## src/rtl/instruction_fetch_unit.sv

```systemverilog
// Instruction fetch unit: owns the PC, fetches over a req/ack memory port and
// presents instruction/PC to IF/ID, with a one-entry skid buffer and redirect kill.
module instruction_fetch_unit #(
  parameter int unsigned        ADDR_W   = 32,
  parameter logic [ADDR_W-1:0]  RESET_PC = 32'h0000_0000,
  parameter int unsigned        PC_STEP  = 4
) (
  input  logic              clk,
  input  logic              rst_n,
  input  logic              stall,
  input  logic              redirect_valid,
  input  logic [ADDR_W-1:0] redirect_pc,
  output logic              imem_req,
  output logic [ADDR_W-1:0] imem_addr,
  input  logic              imem_ack,
  input  logic [31:0]       imem_rdata,
  output logic [31:0]       instruction,
  output logic [ADDR_W-1:0] pc_out,
  output logic              instr_valid
);

  localparam logic [1:0] S_IDLE = 2'd0;
  localparam logic [1:0] S_REQ  = 2'd1;
  localparam logic [1:0] S_HOLD = 2'd2;
  localparam logic [1:0] S_KILL = 2'd3;

  logic [1:0]        state_q, state_d;
  logic [ADDR_W-1:0] pc_q, pc_d;
  logic [ADDR_W-1:0] kill_addr_q, kill_addr_d;
  logic [31:0]       slot_instr_q, slot_instr_d;
  logic [ADDR_W-1:0] slot_pc_q, slot_pc_d;
  logic              slot_valid_q, slot_valid_d;
  logic [31:0]       skid_instr_q, skid_instr_d;
  logic [ADDR_W-1:0] skid_pc_q, skid_pc_d;
  logic              skid_valid_q, skid_valid_d;

  logic fetch_ack;
  logic slot_open;

  // KILL keeps the abandoned address on the bus while pc already holds the target.
  assign imem_req    = (state_q == S_REQ) || (state_q == S_KILL);
  assign imem_addr   = (state_q == S_KILL) ? kill_addr_q : pc_q;
  assign instruction = slot_instr_q;
  assign pc_out      = slot_pc_q;
  assign instr_valid = slot_valid_q;

  assign fetch_ack = (state_q == S_REQ) && imem_ack;
  assign slot_open = !slot_valid_q || !stall;

  always_comb begin
    state_d      = state_q;
    pc_d         = pc_q;
    kill_addr_d  = kill_addr_q;
    slot_instr_d = slot_instr_q;
    slot_pc_d    = slot_pc_q;
    slot_valid_d = slot_valid_q;
    skid_instr_d = skid_instr_q;
    skid_pc_d    = skid_pc_q;
    skid_valid_d = skid_valid_q;

    if (redirect_valid) begin
      slot_valid_d = 1'b0;
      skid_valid_d = 1'b0;
      pc_d         = redirect_pc & ~ADDR_W'(3);
      unique case (state_q)
        S_REQ: begin
          if (imem_ack) begin
            state_d = S_REQ;
          end else begin
            state_d     = S_KILL;
            kill_addr_d = pc_q;
          end
        end
        S_KILL:  state_d = imem_ack ? S_REQ : S_KILL;
        default: state_d = S_REQ;
      endcase
    end else begin
      // Slot refill order: skid contents, then this cycle's fetch data.
      if (slot_open) begin
        if (skid_valid_q) begin
          slot_instr_d = skid_instr_q;
          slot_pc_d    = skid_pc_q;
          slot_valid_d = 1'b1;
          skid_valid_d = 1'b0;
        end else if (fetch_ack) begin
          slot_instr_d = imem_rdata;
          slot_pc_d    = pc_q;
          slot_valid_d = 1'b1;
        end else begin
          slot_valid_d = 1'b0;
        end
      end else if (fetch_ack) begin
        skid_instr_d = imem_rdata;
        skid_pc_d    = pc_q;
        skid_valid_d = 1'b1;
      end

      unique case (state_q)
        S_IDLE: state_d = S_REQ;
        S_REQ: begin
          if (imem_ack) begin
            pc_d = pc_q + ADDR_W'(PC_STEP);
            if (!slot_open) state_d = S_HOLD;
          end
        end
        S_HOLD: if (slot_open) state_d = S_REQ;
        S_KILL: if (imem_ack) state_d = S_REQ;
        default: state_d = S_IDLE;
      endcase
    end
  end

  always_ff @(posedge clk or negedge rst_n) begin
    if (!rst_n) begin
      state_q      <= S_IDLE;
      pc_q         <= RESET_PC;
      kill_addr_q  <= RESET_PC;
      slot_instr_q <= '0;
      slot_pc_q    <= '0;
      slot_valid_q <= 1'b0;
      skid_instr_q <= '0;
      skid_pc_q    <= '0;
      skid_valid_q <= 1'b0;
    end else begin
      state_q      <= state_d;
      pc_q         <= pc_d;
      kill_addr_q  <= kill_addr_d;
      slot_instr_q <= slot_instr_d;
      slot_pc_q    <= slot_pc_d;
      slot_valid_q <= slot_valid_d;
      skid_instr_q <= skid_instr_d;
      skid_pc_q    <= skid_pc_d;
      skid_valid_q <= skid_valid_d;
    end
  end

endmodule

```

## config.mk

```make
export PLATFORM = ihp-sg13g2
export DESIGN_NAME = instruction_fetch_unit
export DESIGN_NICKNAME = d
export VERILOG_FILES = /design/src/rtl/instruction_fetch_unit.sv
export SDC_FILE = /design/constraint.sdc
export NUM_CORES = 1
export LEC_CHECK = 0
export ABC_CLOCK_PERIOD_IN_PS = 1900
export BUFFER_PORTS_ARGS = -buffer_cell sg13g2_buf_2
export CAP_MARGIN = 25
export CORE_MARGIN = 20
export CORE_UTILIZATION = 55
export CTS_CLUSTER_DIAMETER = 30
export DETAILED_ROUTE_END_ITERATION = 8
export GPL_TIMING_DRIVEN = 1
export PLACE_DENSITY = 0.85
export SLEW_MARGIN = 0
export SYNTH_ARGS = -nofsm -noshare
export SYNTH_HDL_FRONTEND = slang
export SYNTH_SLANG_ARGS = --single-unit
```

## constraint.sdc

```tcl
create_clock -name clk -period 1.9 [get_ports clk]
set_input_delay 0.095 -clock clk [delete_from_list [all_inputs] [get_ports clk]]
set_output_delay 0.095 -clock clk [all_outputs]
set_load 0.05 [all_outputs]
```

After elaboration in Yosys (flattened, before gate mapping)
Index checks and enable logic that the tools add are counted.
{ "totals": {"input_bits": 69, "register_bits": 196, "elab_cells": 60, "output_inout_bits": 98} }
{ "classes": {"add_sub_neg": 1, "eq_ne": 7, "reduce_logical": 17, "n_bitwise": 3, "mux": 23} }
{ "op_table": {"columns": ["cell", "count"], "rows": [
  ["$mux W32", 8],
  ["$add A32 B3 Y32 const B", 1],
  ["$mux W2", 7],
  ["$ne A3 B3 Y1 const B", 4],
  ["$reduce_and A3 Y1", 3],
  ["$pmux W2 S4", 1],
  ["$reduce_bool A2 Y1", 4],
  ["$mux W1", 7],
  ["$eq A2 B2 Y1 const B", 2],
  ["$reduce_and A4 Y1", 1],
  ["$not A1 Y1", 3],
  ["$reduce_bool A3 Y1", 1],
  ["$eq A2 B1 Y1 const B", 1],
  ["$logic_not A1 Y1", 2],
  ["$logic_not A2 Y1", 1],
  ["$logic_or A1 B1 Y1", 2],
  ["$reduce_and A2 Y1", 1],
  ["$reduce_or A2 Y1", 1],
  ["$logic_and A1 B1 Y1", 1]
]} }

Depth between registers and ports, before layout
Gate-level depths: netlist of the first run.
{ "depth": {"word_depth": 6, "mapped_depth": 8} }

Worst setup path before layout of the first run
OpenSTA, ideal clock, no wires.
{ "synth_path": {"path_type": "reg-to-reg", "from": "register state_q[0]", "to": "register pc_q[20]", "synth_period_minus_slack_ps": 1340, "setup_slack_ps": 560, "path_buffers": 3, "arrival_time_ps": 1214, "stages_incl_launch_ff": 9, "required_ps": 1774, "cell_sequence": "dfrbpq_1 > nand3b_1 > buf_2 > or4_1 > buf_4 > buf_4 > nor3_2 > xnor2_1 > o21ai_1"} }
{ "synth_between": {"elab_chain_len": 3} }
{ "synth_rtl": {"columns": ["element", "line", "source"], "rows": [
  ["from (decl)", "27", "logic [1:0] state_q, state_d;"],
  ["from (signal assigned)", "125", "state_q <= state_d;"],
  ["$eq A2 B1 Y1", "98", "unique case (state_q)"],
  ["$reduce_bool A2 Y1 (no line)", null, null],
  ["$reduce_and A2 Y1 (no line)", null, null],
  ["to (signal assigned)", "126", "pc_q <= pc_d;"],
  ["to (decl)", "28", "logic [ADDR_W-1:0] pc_q, pc_d;"]
]} }
Every way passes these cells.
A chain may end at the register's enable or synchronous reset.

Worst setup path in the final report of the first run
{ "layout_path": {"from": "register state_q[0]", "to": "register skid_instr_q[21]"} }
{ "layout_between": {"elab_chain_len": 3} }
{ "layout_rtl": {"columns": ["element", "line", "source"], "rows": [
  ["$eq A2 B1 Y1", "47", "assign fetch_ack = (state_q == S_REQ) && imem_ack;"],
  ["$logic_and A1 B1 Y1", "47", null],
  ["$reduce_and A3 Y1 (no line)", null, null],
  ["to (signal assigned)", "131", "skid_instr_q <= skid_instr_d;"],
  ["to (decl)", "33", "logic [31:0] skid_instr_q, skid_instr_d;"]
]} }
Every way passes these cells.

==> flow_summary.toml, run 1 <==
[status]
outcome = "complete, but fails checks"
violations = "max-fanout violations"

[cts]
clkTransAtPathRegs_ns = 0.03
cts_tree = "built"
numCtsBuffers = 49
cts-root-buf = "buf_8"
cts_buffer_depth = 3
cts_resized = 0
cts.sinks = 188
cts.htree.levels = 5
clk_latency_ns = 0.38

[min_path]
hold_start = "redirect_valid"
hold_class = "in -> reg"

[global_route]
grt_max_degree = 17
antenna_found_initial = 0
grt_overflow_total = 0
grt_pass1_wl_mm = 50.2
grt_usage = 0.0977
grt_pass1_vias = 7067

[detailed_routing]
routedWlPerCell_um = 29.2
ant_nets = 0
via_count = 6900
metal4_length_mm = 1.06
wl_mm = 33.0
vias_per_cell = 6.11
route.metal3.wl_mm = 14.2
drc = 0
firstDrtPassIters = 4
drtIter0Drc = 400
wl_metal2_mm = 17.8

[logic_synthesis]
netlist_top_cells_area = "dfrbpq_1 57%, mux2_1 13%, o21ai_1 5.7%"
syn_area_per_cell_um2 = 19.7
yosysUniqueCellTypes = 31
ys_ff_latch = 188
syn-cell-area_um2 = 16100
ys_seq_area_frac = 0.572
synthMostInstantiatedCell = "dfrbpq_1"
netlist_instances = 818
yosys.area.top_type = "dfrbpq_1"
yosys-top-cells-count = "188 x dfrbpq_1, 113 x nand2_1, 111 x mux2_1, 102 x o21ai_1, 64 x a21oi_1"
synth_top_cell_area_share = 0.572
ys.warnings.count = 1
synth_ff_type = "dfrbpq_1"

[floorplanning]
core-area_um2 = 28400
io_pins = 167
initial_utilization = 0.567
dieArea_um2 = 44600
num_rows = 44
die_x_um = 211
die_y_um = 211
tap_cells = 0

[sta]
rsz0062_at_grt = "no"
layout_min_cycle_time_ns = 1.68
tightestPinTransition_ns = 0.371
finalSetupTns_ns = 0
min_period_over_period = 0.882
drv_fanout = 1
finalClockSkew_ns = 0.0144
fmax_mhz = 597
slew_viol_final = 0
max-slew-margin-rel = 0.852
hold_viol = 0
setup_violations = 0
layout_setup_ws_ns = 0.224

[cells_and_area]
n_antenna_cell = 0
fin_util = 0.710
final_nets = 1197
nFillCells = 1140
area_growth_pct = 25.2
drive_above_1_share = 0.210

[power]
fin_total_pwr_uw = 12400
leakagePower_uw = 0.703
ir_worst_vdd_uv = 15700
power_density_nw_per_um2 = 613

[setup_path]
ff2ff_setup_slack_ns = 0.22
cp.required_ns = 2.15
cp.arrival_ns = 1.93
max_stage_delay_ns = 0.39
path_cells = "nand3b_1 -> nor3_1 -> buf_2 -> buf_1 -> mux2_1"
cp_slowest_cell = "nor3_1"
worstReg2RegStart = "state_q[0]"
path_delay_family = "simple AND/OR/NAND/NOR gates"
criticalPathCategory = "reg -> reg"
worstSetupStartpoint = "state_q[0]"
setup.worst_path.start_class = "flop"
path_buf_inv = 2
worstSetupEndpointType = "flop"
crit_fanout = 8

[run]
cap_violations = 0

[placed_design]
post-place-ws_ns = 0.207
io_buffers = 160
gp_congestion = 0.545
dpl.hpwl_mm = 23.5
## placed cells by master, fill, tap and decap left out, drive strengths merged, types with 13 or more instances in the layout
cell | Yosys | layout
nand2 | 113 | 113
xnor2 | 24 | 24
buf | 81 | 321
nor3 | 13 | 13
dlygate4sd3 | 0 | 65
mux2 | 114 | 114
dfrbpq | 188 | 188
a21oi | 64 | 64
nor2b | 57 | 57
o21ai | 102 | 102
inv | 10 | 14
nor2 | 15 | 15
## per-stage QoR
| stage | cell area, um2 | std cells | hold WS, ns |
|---|---|---|---|
| 4_1_cts | 20200 | 1130 | 0.0370 |
| 2_1_floorplan | 16100 | 821 | 0.192 |
| 3_5_place_dp | 17600 | 1012 | 0.262 |
| 6_report | 20200 | 1130 | 0.0549 |
| 3_3_place_gp | 17600 | 1012 | 0.261 |
| 5_1_grt | 20200 | 1130 | 0.0722 |
## repair_timing
action | in CTS | in global routing
hold buffers | 65 | 0
hold endpoints to repair | 93 | 0
setup buffers | 0 | 0
## layout make-up
cell class / instances / area [um2] / share of cell area
clock buffer: 49 / 1500 / 0.0746
tie: 4 / 29.0 / 0.00144
sequential: 188 / 9210 / 0.457
inverter: 10 / 54.4 / 0.00270
multi-input combinational: 538 / 5980 / 0.296
clock inverter: 4 / 21.8 / 0.00108
timing repair buffer: 337 / 3370 / 0.167
## cell families after synthesis
| logic type | synth area share |
|---|---|
| compound gates | 0.0935 |
| xor+xnor | 0.0270 |
| other cells | 0.000450 |
| flops | 0.572 |
| buf+inv | 0.0570 |
| mux | 0.129 |
| simple gates | 0.122 |
## metal layers
layer   vias up  track usage  part of all wire
Metal2     3197        0.250              0.54
Metal4        0      0.00496             0.032
Metal5        -            0                 0
Metal3      164        0.148              0.43
Metal1     3539            -                 -
## where the power goes
part / internal (uW) / switching [uW]
Combinational: 751 / 1200
Sequential: 6380 / 325
Clock: 2500 / 1220
## sequential cells by signal (all words and copies together), names as in the netlist
register and flops:
skid_pc_q 30, skid_instr_q 32, state_q 2, skid_valid_q 1, pc_out 30, kill_addr_q 30
instruction 32, instr_valid 1, pc_q 30
## final timing paths
path                       depth (start not counted)          endpoint
setup / recovery                                   5  skid_instr_q[21]
max in group asynchronous                          5   kill_addr_q[25]
hold reg to reg                                    2    instruction[0]
setup reg to reg                                   5  skid_instr_q[21]
hold / removal                                     3       instr_valid
min in group asynchronous                          2    kill_addr_q[9]
## tightest hold or removal path, cell delays in order
cell,delay (ns)
buf_2,0.07
buf_1,0.16
a21oi_1,0.06
Note: power is estimated with default switching activity, not from simulation.
==> inputs of run 2 (changes only) <==
--- a/config.mk
+++ b/config.mk
@@ -7,3 +7,3 @@
 export LEC_CHECK = 0
-export ABC_CLOCK_PERIOD_IN_PS = 1900
+export ABC_CLOCK_PERIOD_IN_PS = 1800
 export BUFFER_PORTS_ARGS = -buffer_cell sg13g2_buf_2
==> constraint.sdc (replaced) <==
create_clock -name clk -period 1.8 [get_ports clk]
set_input_delay 0.18 -clock clk [delete_from_list [all_inputs] [get_ports clk]]
set_output_delay 0.18 -clock clk [all_outputs]
set_load 0.05 [all_outputs]
==> flow_summary.toml, run 2 (synthesis gave the netlist of run 1 again) <==
[setup_path]
crit_fanout = 8
worstSetupEndpointType = "flop"
criticalPathCategory = "reg -> reg"
cp.required_ns = 2.06
cp_slowest_cell = "nand3b_1"
path_cells = "nand3b_1 -> nor3_1 -> buf_2 -> buf_1 -> mux2_2"
max_stage_delay_ns = 0.28
ff2ff_setup_slack_ns = 0.20
setup.worst_path.start_class = "flop"
cp.arrival_ns = 1.86

[sta]
finalSetupTns_ns = 0
setup_violations = 0
hold_ws_ns = 0.0214
slew_viol_final = 0
layout_min_cycle_time_ns = 1.60
finalClockSkew_ns = 0.00814
min_period_over_period = 0.891
tightestPinTransition_ns = 0.375
drv_fanout = 1
max-slew-margin-rel = 0.851
fmax_mhz = 624
hold_viol = 0
rsz0062_at_grt = "no"

[cts]
post-cts-setup-buffers = 0
cts.htree.levels = 5
cts_tree = "built"
clkTransAtPathRegs_ns = 0.03
clk_latency_ns = 0.38
cts-root-buf = "buf_8"
cts_buffer_depth = 3
numCtsBuffers = 49
cts.sinks = 188

[cells_and_area]
drive_above_1_share = 0.211
layout_common_cells = "188 x dfrbpq_1, 172 x buf_2, 112 x nand2_1"
nFillCells = 1211
n_antenna_cell = 0
final_nets = 1187
mostFrequentLayoutCell = "dfrbpq_1"
area_growth_pct = 24.2

[power]
leakagePower_uw = 0.695
power_density_nw_per_um2 = 651
ir_worst_vdd_uv = 18800

[detailed_routing]
ant_nets = 0
vias_per_cell = 6.08
drc = 0
via_count = 6814
firstDrtPassIters = 4
drtIter0Drc = 361
wl_mm = 32.4
routedWlPerCell_um = 28.9
metal4_length_mm = 1.19
route.metal3.wl_mm = 14.4
wl_metal2_mm = 16.8

[floorplanning]
tap_cells = 0
core-area_um2 = 28400
die_y_um = 211
io_pins = 167
die_x_um = 211
initial_utilization = 0.567
num_rows = 44
dieArea_um2 = 44600

[placed_design]
gp_congestion = 0.550
dpl.hpwl_mm = 23.3
io_buffers = 160

[status]
violations = "max-fanout violations"
outcome = "complete, but fails checks"

[global_route]
grt_pass1_wl_mm = 49.5
grt_max_degree = 17
antenna_found_initial = 0
grt_pass1_vias = 7049
grt_usage = 0.0957
grt_overflow_total = 0

[run]
cap_violations = 0

[min_path]
hold_class = "in -> reg"
run 2: cell count changes in the layout (fill, tap and decap cells not counted):
cell	change
buf_4	-2
nand2b_2	+1
nand2_1	-1
buf_2	-1
dlygate4sd3_1	-8
buf_1	+1
nand2_2	+1
nand2b_1	-1
run 2: cell type report:
cell class                 instances  area (um2)  area share
clock buffer                      49        1500      0.0752
clock inverter                     4        21.8     0.00109
multi-input combinational        538        5990       0.299
tie                                4        29.0     0.00145
inverter                          10        54.4     0.00272
sequential                       188        9210       0.460
timing repair buffer             327        3210       0.160
run 2: stage by stage:
stage / cell area [um2] / util / worst slack, ns / instances / power (uW)
final: 20000 / 0.704 / 0.196 / 1120 / 13000
after CTS: 20000 / 0.703 / 0.0607 / 1118 / 13100
after global routing: 20000 / 0.704 / 0.0585 / 1120 / 13400
after detailed placement: 17500 / 0.617 / 0.153 / 1010 / 9050
after floorplan: 16100 / - / 0.460 / 821 / 8410
after global placement: 17500 / 0.617 / 0.247 / 1010 / 8980
run 2: report_power, final:
group / switching (uW) / internal [uW]
Combinational: 1250 / 782
Sequential: 336 / 6730
Clock: 1300 / 2640
Total: 2880 / 10200
run 2: worst max-delay path: cells and delay by family (launching register included):
| family | cells | cell delay, ns |
|---|---|---|
| mux | 1 | 0.23 |
| flops | 1 | 0.24 |
| simple gates | 2 | 0.54 |
| buf+inv | 2 | 0.46 |
run 2: worst paths after layout:
path | start | to | depth (start not counted)
max | state_q[0] | skid_pc_q[15] | 5
min | redirect_valid | pc_q[2] | 2
max reg2reg | state_q[0] | skid_pc_q[15] | 5
min reg2reg | pc_out[24] | pc_out[24] | 2
max in group asynchronous | rst_n | skid_instr_q[28] | 4
min in group asynchronous | rst_n | pc_out[12] | 1
run 2: timing repair:
item | 4_1_cts | 5_1_grt
gates resized for setup | 0 | 2
endpoints found under the setup margin | 0 | 13
endpoints found under the hold margin | 55 | 2
hold buffers | 55 | 2
run 2: routing by layer:
layer / vias to the layer above / GRT usage / share of wire
Metal3: 166 / 0.149 / 0.44
Metal4: 0 / 0.00496 / 0.037
Metal1: 3520 / - / -
Metal2: 3128 / 0.240 / 0.52
Metal5: - / 0 / 0
